File: config.mk
export PLATFORM = ihp-sg13g2
export DESIGN_NAME = mem_access_ctrl
export DESIGN_NICKNAME = d
export VERILOG_FILES = /design/src/rtl/mem_access_ctrl.sv
export SDC_FILE = /design/constraint.sdc
export NUM_CORES = 1
export LEC_CHECK = 0
export BUFFER_PORTS_ARGS = -buffer_cell sg13g2_buf_2
export CAP_MARGIN = 20
export CORE_UTILIZATION = 44
export DETAILED_ROUTE_END_ITERATION = 12
export PLACE_DENSITY_LB_ADDON = 0.15
export SYNTH_ARGS = -nofsm -noshare
export SYNTH_HDL_FRONTEND = slang
export SYNTH_SLANG_ARGS = --single-unit
export TNS_END_PERCENT = 5
File: constraint.sdc
create_clock -name CLK -period 1.75 [get_ports CLK]
set_input_delay 0 -clock CLK [delete_from_list [all_inputs] [get_ports CLK]]
set_output_delay 0 -clock CLK [all_outputs]
set_load 0.1 [all_outputs]
File: src/rtl/mem_access_ctrl.sv
// Memory-stage data-access controller: issues one cache request per EX/MEM
// instruction, stalls until dhit, and tracks halt/misalign/timeout status.
module mem_access_ctrl #(
    parameter int          WAIT_MAX = 64,
    parameter logic [31:0] ERR_WORD = 32'hBAD1BAD1
) (
    input  logic                       CLK,
    input  logic                       RST,
    input  logic                       ihit,
    input  logic                       dREN_in,
    input  logic                       dWEN_in,
    input  logic                       halt_in,
    input  logic [31:0]                aluresult_in,
    input  logic [31:0]                rdat2_in,
    input  logic                       dhit,
    input  logic [31:0]                dmemload,
    output logic                       dmemREN,
    output logic                       dmemWEN,
    output logic [31:0]                dmemaddr,
    output logic [31:0]                dmemstore,
    output logic [31:0]                dload_out,
    output logic                       mem_stall,
    output logic                       halted,
    output logic                       misalign_err,
    output logic                       timeout_err,
    output logic [$clog2(WAIT_MAX):0]  wait_cnt
);

    // state | meaning
    // IDLE  | accept a new EX/MEM op, issue request in the same cycle
    // WAIT  | request outstanding, counting cycles until dhit or timeout
    // DONE  | op finished, pipeline frozen; requests masked until ihit
    // HALT  | processor halted; left only through reset
    localparam logic [1:0] S_IDLE = 2'd0;
    localparam logic [1:0] S_WAIT = 2'd1;
    localparam logic [1:0] S_DONE = 2'd2;
    localparam logic [1:0] S_HALT = 2'd3;

    localparam int           CW      = $clog2(WAIT_MAX) + 1;
    localparam logic [CW-1:0] CNT_MAX = CW'(WAIT_MAX);
    localparam logic [CW-1:0] CNT_ONE = CW'(1);

    logic [1:0]    r_state;
    logic [31:0]   r_dload;
    logic [CW-1:0] r_wait_cnt;
    logic          r_misalign_err;
    logic          r_timeout_err;
    logic          r_op_load;
    logic          r_op_store;

    logic w_acc;
    logic w_aligned;
    logic w_halted;
    logic w_req;
    logic w_ld;
    logic w_st;
    logic w_misalign;
    logic w_cnt_max;
    logic w_ren;
    logic w_wen;
    logic w_stall;
    logic w_capture;

    assign w_acc      = dREN_in | dWEN_in;
    assign w_aligned  = (aluresult_in[1:0] == 2'b00);
    assign w_halted   = (r_state == S_HALT);
    assign w_req      = w_acc & ~w_halted & w_aligned;
    // A simultaneous load and store request is treated as a store only.
    assign w_ld       = w_req & dREN_in & ~dWEN_in;
    assign w_st       = w_req & dWEN_in;
    assign w_misalign = w_acc & ~w_aligned & ~w_halted;
    assign w_cnt_max  = (r_wait_cnt == CNT_MAX);

    always_comb begin
        w_ren     = 1'b0;
        w_wen     = 1'b0;
        w_stall   = 1'b0;
        w_capture = 1'b0;
        case (r_state)
            S_IDLE: begin
                w_ren     = w_ld;
                w_wen     = w_st;
                w_stall   = w_req & ~dhit;
                w_capture = w_ld & dhit;
            end
            S_WAIT: begin
                // The request is withdrawn in the cycle the wait budget runs out.
                w_ren     = r_op_load & ~w_cnt_max;
                w_wen     = r_op_store & ~w_cnt_max;
                w_stall   = ~dhit;
                w_capture = r_op_load & dhit;
            end
            default: begin
                w_ren     = 1'b0;
                w_wen     = 1'b0;
                w_stall   = 1'b0;
                w_capture = 1'b0;
            end
        endcase
        if (RST) begin
            w_ren   = 1'b0;
            w_wen   = 1'b0;
            w_stall = 1'b0;
        end
    end

    always_ff @(posedge CLK) begin
        if (RST) begin
            r_state        <= S_IDLE;
            r_dload        <= 32'd0;
            r_wait_cnt     <= '0;
            r_misalign_err <= 1'b0;
            r_timeout_err  <= 1'b0;
            r_op_load      <= 1'b0;
            r_op_store     <= 1'b0;
        end else begin
            if (w_misalign) begin
                r_misalign_err <= 1'b1;
            end
            case (r_state)
                S_IDLE: begin
                    if (w_req) begin
                        r_op_load  <= w_ld;
                        r_op_store <= w_st;
                        if (dhit) begin
                            if (w_ld) begin
                                r_dload <= dmemload;
                            end
                            if (!ihit) begin
                                r_state <= S_DONE;
                            end
                        end else begin
                            r_state    <= S_WAIT;
                            r_wait_cnt <= CNT_ONE;
                        end
                    end else if (halt_in && ihit) begin
                        r_state <= S_HALT;
                    end
                end
                S_WAIT: begin
                    if (dhit) begin
                        if (r_op_load) begin
                            r_dload <= dmemload;
                        end
                        if (ihit) begin
                            r_state    <= S_IDLE;
                            r_wait_cnt <= '0;
                        end else begin
                            r_state <= S_DONE;
                        end
                    end else if (w_cnt_max) begin
                        if (r_op_load) begin
                            r_dload <= ERR_WORD;
                        end
                        r_timeout_err <= 1'b1;
                        r_state       <= S_DONE;
                    end else begin
                        r_wait_cnt <= r_wait_cnt + CNT_ONE;
                    end
                end
                S_DONE: begin
                    if (ihit) begin
                        r_wait_cnt <= '0;
                        r_state    <= halt_in ? S_HALT : S_IDLE;
                    end
                end
                default: begin
                    r_state <= S_HALT;
                end
            endcase
        end
    end

    assign dmemREN      = w_ren;
    assign dmemWEN      = w_wen;
    assign dmemaddr     = aluresult_in;
    assign dmemstore    = rdat2_in;
    assign dload_out    = w_capture ? dmemload : r_dload;
    assign mem_stall    = w_stall;
    assign halted       = w_halted;
    assign misalign_err = r_misalign_err;
    assign timeout_err  = r_timeout_err;
    assign wait_cnt     = r_wait_cnt;

endmodule

### Yosys cells after proc, flatten, opt, wreduce, memory -nomap -nowiden

Cells that the tools add are included.

| cells by class | value |
|---|---|
| add/sub/neg operators | 1 |
| equality and inequality tests | 14 |
| mux-type cells | 32 |
| bitwise logic cells | 18 |
| reductions and logical operators | 10 |

Operators with widths:

| cell | number |
|---|---|
| 2-to-1 mux 32 bit | 8 |
| case mux 32 bit (2 select lines) | 1 |
| 2-to-1 mux 7 bit | 5 |
| case mux 7 bit (3 select lines) | 1 |
| 2-to-1 mux 2 bit | 9 |
| AND 1 bit | 12 |
| != test 2 bit (second input constant) | 6 |
| != test 3 bit (second input constant) | 3 |
| case mux 1 bit (2 select lines) | 4 |
| AND reduction 4 bit | 2 |
| adder 7 x 1 -> 7 bit (second input constant) | 1 |
| == test 7 bit (second input constant) | 1 |
| case mux 2 bit (3 select lines) | 1 |
| AND reduction 6 bit | 1 |
| inverter 1 bit | 5 |
| == test 2 bit (second input constant) | 2 |
| logical NOT 2 bit | 2 |
| != test 4 bit (second input constant) | 1 |
| 2-to-1 mux 1 bit | 3 |
| AND reduction 3 bit | 1 |
| nonzero test 3 bit | 1 |
| == test 2 x 1 -> 1 bit (second input constant) | 1 |
| AND reduction 2 bit | 1 |
| nonzero test 2 bit | 1 |
| 2 further kinds | 2 |

| storage, ports and cells | value |
|---|---|
| register bits | 45 |
| input port bits | 103 |
| output and inout port bits | 109 |
| word-level logic and storage cells | 82 |

### Longest topological paths before layout

Gate-level depths: netlist of the first run.

| depth | value |
|---|---|
| word-level depth | 10 |
| gate-level depth with buffers | 8 |
| depth with buffers taken out | 5 |

### Least setup slack after synthesis of the first run

Ideal clock, no wire load.

| timing | value |
|---|---|
| kind | reg-to-output |
| start point | reg r_state[1] |
| end point | out mem_stall |
| arrival | 1.611 ns |
| required time | 1.750 ns |
| path slack | 0.139 ns |
| cell stages (with the launch flop) | 5 |
| buffers on the path | 1 |
| cell sequence | dfrbpq_1 buf_1 nor4_1 nor2_1 nor3_1 |

| between the ends | value |
|---|---|
| word-level cells in the longest chain between the ends | 7 |
| elaborated cells between the ends (all ways) | 9 |
| classes of those cells | 2 x eq/ne; 2 x mux; 4 x bitwise; 1 x reduce/logical |

Ends and longest elaborated chain:

| item | line | RTL |
|---|---|---|
| from (decl) | 43 | `logic [1:0] r_state;` |
| from (signal assigned) | 164 | `r_state <= halt_in ? S_HALT : S_IDLE;` |
| == test 2 bit | 66 | `assign w_halted = (r_state == S_HALT);` |
| inverter 1 bit | 67 | `assign w_req = w_acc & ~w_halted & w_aligned;` |
| AND 1 bit (2 in a row) | 67 |  |
| AND 1 bit | 83 | `w_stall = w_req & ~dhit;` |
| case mux 1 bit (2 select lines) (*) | 79 | `case (r_state)` |
| 2-to-1 mux 1 bit (*) | 100 | `if (RST) begin` |
| to (decl) | 22 | `output logic mem_stall,` |

Mark *: on every way between the ends. The rest lies on a longest branch, timed or not.

### Final worst setup path of the first run

| timing | value |
|---|---|
| start point | reg r_state[1] |
| end point | out dload_out[10] |

| between the ends | value |
|---|---|
| word-level cells in the longest chain between the ends | 9 |
| elaborated cells between the ends (all ways) | 11 |
| classes of those cells | 2 x eq/ne; 2 x mux; 6 x bitwise; 1 x reduce/logical |

Ends and longest elaborated chain:

| item | line | RTL |
|---|---|---|
| == test 2 bit | 66 |  |
| inverter 1 bit | 67 |  |
| AND 1 bit (2 in a row) | 67 |  |
| AND 1 bit (2 in a row) | 69 | `assign w_ld = w_req & dREN_in & ~dWEN_in;` |
| AND 1 bit | 84 | `w_capture = w_ld & dhit;` |
| case mux 1 bit (2 select lines) (*) | 79 |  |
| 2-to-1 mux 32 bit (*) | 178 | `assign dload_out = w_capture ? dmemload : r_dload;` |
| to (decl) | 21 | `output logic [31:0] dload_out,` |

Marked as above.

==> results.md, run 1 <==
* TNS Setup at 0 ns
* Area Growth Syn to Fin at 28.5%
* Power Density at 420 mW/mm^2
* Clock latency reported for the late side of the worst-skew pair at 0.23 ns
* Hold Vio Cnt, Final at 0
* First-pass GRT wire length at 17.4 mm
* Post-synthesis cell type count at 25
* Routed vias at 2,794
* Max Clock Freq at 645 MHz
* Most frequent cells in the layout: buf_2, o21ai_1, dfrbpq_1, tiehi, a21oi_1
* Initial DRC Count at 162
* Final setup fails at 0
* # IOs at 212
* Detail Route Antenna Nets at 0
* Die height at 142 microns
* Initial core utilization at 44.9%
* # rows at 28
* Die width at 142 microns
* Place WS at 0.183 ns
* Worst setup EP type: primary output
* RSZ-0062 raised after global routing: false
* Final Max Slew Viols at 0
* DRC Markers at 0
* Fin area at 0.00650 sq mm
* Drt total wl at 11.0 mm
* Post-CTS setup buffers at 0
* Root buffer cell: buf_4
* Post-Syn Area at 0.00506 sq mm
* Minimum clock period at 1.55 ns
* CTS Buffer Depth at 2
* Peak VDD IR at 0.00452 V
* Initial antenna violation count at 0
* Status: complete, no violations
* Filler cell count at 654
* Leakage power at 330 nW
* Yosys warning total at 1
* Layout Skew at 0.00732 ns
* Post-synthesis mux area share at 0%
* Seq/Total Area, Yosys at 43.6%
* Max-fanout violation count at 0
* TritonCTS clock tree: built
* Port Buf Inserts at 87
* #FFs+latches synth at 45
* Number of diodes at 0
* Die area at 0.0202 sq mm
* CP max FO at 7
* XOR/XNOR share of the synthesized area at 0%
* Share of cells above drive strength 1 at 19.5%
* Routed length per instance at 21.2 microns
* Sink Count at 45
* Placed Area at 0.00578 sq mm
* Tot GR Track Use at 7.51%
* Vias in the first global route at 2,894
* GPL Wtd Cong at 0.516
* Setup ws final at 0.200 ns
* Largest family of logic cells by synthesized area: compound AO/OA/AOI/OAI gates
* Slew HR at 80.1%
* Clk pin slew, worst setup/hold paths at 0.05 ns
* Multi-input gate area at 0.00201 sq mm
* Arr. time, crit path at 1.55 ns
* Critical path class: reg2out
* Required time of the worst setup path at 1.75 ns
* Setup crit start kind: flip-flop
* Post-synthesis cell count at 395
* Period utilization at 88.6%
* Slew @ Worst Pin at 0.500 ns
* Number of vias per cell at 5.38
* Largest net degree at the start of global routing at 9
* Post-synthesis simple-gate area fraction at 17.7%
* GRT Residual Overflow at 0
* Core area at 0.0113 sq mm
* Storage cell area at 0.00220 sq mm
* Mapped Avg Cell Area at 12.8 sq um
* Compound-Gate Fraction of Synth Area at 22.0%
* Final net count at 621
* DRT Pass-1 Iters at 4
* Max cap viols at 0
* Most common library cell in the layout ignoring fill and taps: buf_2
* HP Class: in2out
* Detailed placement HPWL at 8.28 mm
* CTS buffer count at 9
* H-tree Lvls at 3
* Num tapcells at 0
==> registers in the layout (all words and copies together) (netlist names) <==
name / count
r_dload: 32
r_op_store: 1
r_state: 2
wait_cnt: 7
r_op_load: 1
misalign_err: 1
timeout_err: 1
==> cell usage after synthesis (all sizes together) <==
master,instances,area (sq um)
nand3,4,36.3
a21oi,45,408
a22oi,4,43.4
buf,84,615
nor2b,6,54.4
or2,2,18.1
nor2,18,134
nand3b,1,12.7
nand2,43,312
nand4,4,43.5
a221oi,6,87.1
nor4,2,32.7
and3,2,25.4
o21ai,59,535
tiehi,1,7.26
nor3,3,27.2
a21o,3,38.1
and2,2,18.1
dfrbpq,45,2200
nand2b,20,181
inv,41,225
==> worst max-delay path, cell delays in order (launching register included) <==
cell	delay, ns
dfrbpq_1	0.22
buf_1	0.13
inv_1	0.09
nand2_1	0.09
a21oi_2	0.18
buf_1	0.18
buf_1	0.15
o21ai_1	0.08
buf_2	0.20
==> area by class of cell <==
class                   count  area share (%)
multi-input cells         224            31.0
clock inverters             3           0.251
flip-flops and latches     45            33.9
tie cells                  45            5.02
repair buffers            152            24.4
inverters                  41            3.46
clock buffers               9            2.01
==> where the power goes <==
group	total, mW	internal, mW	switching, mW
combinational	0.790	0.255	0.535
sequential	1.52	1.48	0.0383
clock	0.427	0.194	0.232
==> layer usage <==
| layer | vias to the layer above | global-route usage, % | wire (microns) |
|---|---|---|---|
| Metal3 | 66 | 11.0 | 4410 |
| Metal1 | 1466 | - | - |
| Metal2 | 1262 | 19.8 | 6250 |
| Metal4 | 0 | 0.254 | 346 |
| Metal5 | - | 0 | 0 |
==> logic make-up after synthesis <==
family,count (synthesis)
compound gates,117
flops,45
other cells,1
buf+inv,125
simple gates,107
==> path summary, 6_finish.rpt <==
| check | end | depth (start not counted) | start | slack, ns |
|---|---|---|---|---|
| max | dload_out[10] | 8 | r_state[1] | 0.20 |
| min | dmemstore[15] | 0 | rdat2_in[15] | 0.00008 |
| max reg2reg | r_dload[20] | 6 | wait_cnt[1] | 0.21 |
| min reg2reg | timeout_err | 2 | timeout_err | 0.30 |
==> stage by stage <==
stage	util [%]	power (mW)	cells	hold slack, ns
5_1_grt	57.7	2.86	519	0.000671
3_3_place_gp	51.2	2.27	473	0.000398
3_5_place_dp	51.2	2.27	473	0.000398
6_report	57.7	2.73	519	0.0000817
4_1_cts	57.5	2.74	519	0.000398
2_1_floorplan	-	2.36	439	0.114
==> timing repair <==
item / in CTS / in global routing
gates resized for setup: 0 / 5
setup endpoints to repair: 0 / 16
hold endpoints to repair: 35 / 0
hold buffers: 34 / 0
(Power assumes the default switching activity.)
==> run 2: changes to the inputs <==
--- a/config.mk
+++ b/config.mk
@@ -7,7 +7,8 @@
 export LEC_CHECK = 0
 export BUFFER_PORTS_ARGS = -buffer_cell sg13g2_buf_2
 export CAP_MARGIN = 20
-export CORE_UTILIZATION = 44
+export CORE_UTILIZATION = 45
+export CTS_BUF_LIST = sg13g2_buf_4
 export DETAILED_ROUTE_END_ITERATION = 12
 export PLACE_DENSITY_LB_ADDON = 0.15
 export SYNTH_ARGS = -nofsm -noshare
==> results.md, run 2 (synthesized netlist as in run 1, its figures left out) <==
* Status: complete, no violations
* Clock latency reported for the late side of the worst-skew pair at 0.23 ns (about the same)
* TNS Setup at 0 ns (unchanged)
* Multi-input gate area at 0.00201 sq mm (unchanged)
* Hold Vio Cnt, Final at 0 (unchanged)
* Most flop-heavy register: r_dload
* Initial DRC Count at 136 (-16%)
* Final Max Slew Viols at 0 (unchanged)
* WHS at 0.0000779 ns (-0.00000376 ns)
* Routed length per instance at 21.0 microns (-1.2%)
* Largest net degree at the start of global routing at 9 (unchanged)
* Max-fanout violation count at 0 (unchanged)
* Detail Route Antenna Nets at 0 (unchanged)
* # rows at 27 (-3.6%)
* CTS buffer count at 9 (unchanged)
* Drt total wl at 10.9 mm (-1.2%)
* Switching pwr at 0.801 mW (-0.64%)
* Most common library cell in the layout ignoring fill and taps: buf_2
* Area Growth Syn to Fin at 28.2%
* Clock power frac at 15.7% (about the same)
* Slew HR at 81.2% (+1.1 points)
* Port Buf Inserts at 87 (unchanged)
* Storage cell area at 0.00220 sq mm (unchanged)
* Layout Skew at 0.00370 ns (-0.00363 ns)
* Power Density at 420 mW/mm^2 (about the same)
* GRT Residual Overflow at 0 (unchanged)
* Critical path's slowest cell: dlygate4sd3_1
* Minimum clock period at 1.57 ns (+0.0226 ns)
* Detailed placement HPWL at 8.30 mm (+0.27%)
* Share of power burned in combinational logic at 28.5% (-0.4 points)
* Sw frac at 29.4% (-0.10 points)
* DRT Pass-1 Iters at 4 (unchanged)
* Root buffer cell: buf_4
* Die width at 141 microns (-0.84%)
* Vias in the first global route at 2,846 (-1.7%)
* First-pass GRT wire length at 17.4 mm (+0.25%)
* Peak VDD IR at 0.00527 V (+17%)
* Max cap viols at 0 (unchanged)
* Post-Route Utilization at 60.2% (+2.5 points)
* Number of vias per cell at 5.38 (-0.14%)
* Core area at 0.0108 sq mm (-4.4%)
* Max incr delay on CP at 0.36 ns (+0.14 ns)
* HP Class: in2out
* Number of flip-flops in the largest register at 32 (unchanged)
* Period utilization at 89.9% (+1.3 points)
* DRC Markers at 0 (unchanged)
* TritonCTS clock tree: built
* H-tree Lvls at 3 (unchanged)
* Routed vias at 2,790 (-0.14%)
* Number of diodes at 0 (unchanged)
* Tot GR Track Use at 7.60% (+0.093 points)
* Crit-path cells: dlygate4sd3_1 > buf_2 > nor2b_1 > nand3_1 > a21oi_2 > buf_1 > nand2_1 > o21ai_1 > buf_2
* Filler cell count at 613 (-6.3%)
* Initial antenna violation count at 0 (unchanged)
* Die height at 141 microns (-0.84%)
* Leakage power at 301 nW (-9.0%)
* CTS Buffer Depth at 2 (unchanged)
* Final setup fails at 0 (unchanged)
* Most used cell, CP: buf_2
* Final net count at 621 (unchanged)
* Arr. time, crit path at 1.57 ns (+0.02 ns)
* Max Clock Freq at 636 MHz (-1.4%)
* Seq pwr share at 55.8% (+0.3 points)
* Sink Count at 45 (unchanged)
* Num tapcells at 0 (unchanged)
* GPL Wtd Cong at 0.519 (+0.52%)
* Die area at 0.0199 sq mm (-1.7%)
* Setup crit start kind: primary input
* # IOs at 212 (unchanged)
* CP max FO at 8 (+1)
* Worst setup EP type: primary output
* Slew @ Worst Pin at 0.471 ns (-0.0288 ns)
* Critical path class: in2out
* P_int at 1.92 mW (-0.14%)
* Required time of the worst setup path at 1.75 ns (about the same)
* Share of cells above drive strength 1 at 19.3% (-0.19 points)
* Most frequent cells in the layout: buf_2, o21ai_1, dfrbpq_1, tiehi, a21oi_1
* Initial core utilization at 47.0% (+2.1 points)
* RSZ-0062 raised after global routing: false
* Total power at 2.73 mW (-0.29%)
run 2: changes by cell type in the layout (fill, tap and decap cells not counted):
cell / before / now
buf_1: 30 / 31
buf_4: 12 / 9
buf_2: 85 / 87
run 2: power by group through the flow:
stage | clock network [mW] | registers, mW | logic [mW]
after floorplan | 0 | 1.55 | 0.813
after global placement | 0 | 1.54 | 0.724
after detailed placement | 0 | 1.54 | 0.722
after CTS | 0.439 | 1.52 | 0.771
after global routing | 0.477 | 1.53 | 0.841
final | 0.427 | 1.52 | 0.776
run 2: timing repair:
item | in CTS | in global routing
setup endpoints to repair | 0 | 13
hold endpoints to repair | 33 | 0
gates resized for setup | 0 | 1
setup buffers | 0 | 0
hold buffers | 34 | 0
run 2: cell type report:
cell class                 count  share of cell area, %
clock inverter                 3                  0.252
sequential                    45                   34.0
inverter                      41                   3.47
timing repair buffer         152                   24.2
multi-input combinational    224                   31.0
clock buffer                   9                   2.01
tie                           45                   5.03
run 2: per-layer routing:
| layer | routed length [microns] | track usage (%) | up-vias |
|---|---|---|---|
| Metal1 | - | - | 1464 |
| Metal2 | 6170 | 19.8 | 1241 |
| Metal3 | 4260 | 10.9 | 85 |
| Metal4 | 442 | 0.890 | 0 |
| Metal5 | 0 | 0 | - |
run 2: through the flow:
stage               std cells  setup WS [ns]  cell area [sq um]
floorplan                 439          0.139               5380
global placement          473          0.358               5780
detailed placement        473          0.329               5780
CTS                       519         0.0535               6480
global route              519         0.0154               6490
finish                    519          0.177               6490
run 2: final timing paths:
kind	cells after the start	slack, ns	endpoint	from
worst min-delay path	0	0.00008	dmemstore[6]	rdat2_in[6]
worst min register to register	2	0.29	timeout_err	timeout_err
worst max register to register	7	0.28	r_dload[1]	wait_cnt[3]
worst max-delay path	9	0.18	dload_out[3]	dWEN_in
run 2: worst max-delay path, delay by kind of cell:
kind	cells	cell delay (ns)
AO/OA/AOI/OAI	2	0.30
buffers and inverters	4	0.91
AND/OR/NAND/NOR	3	0.37
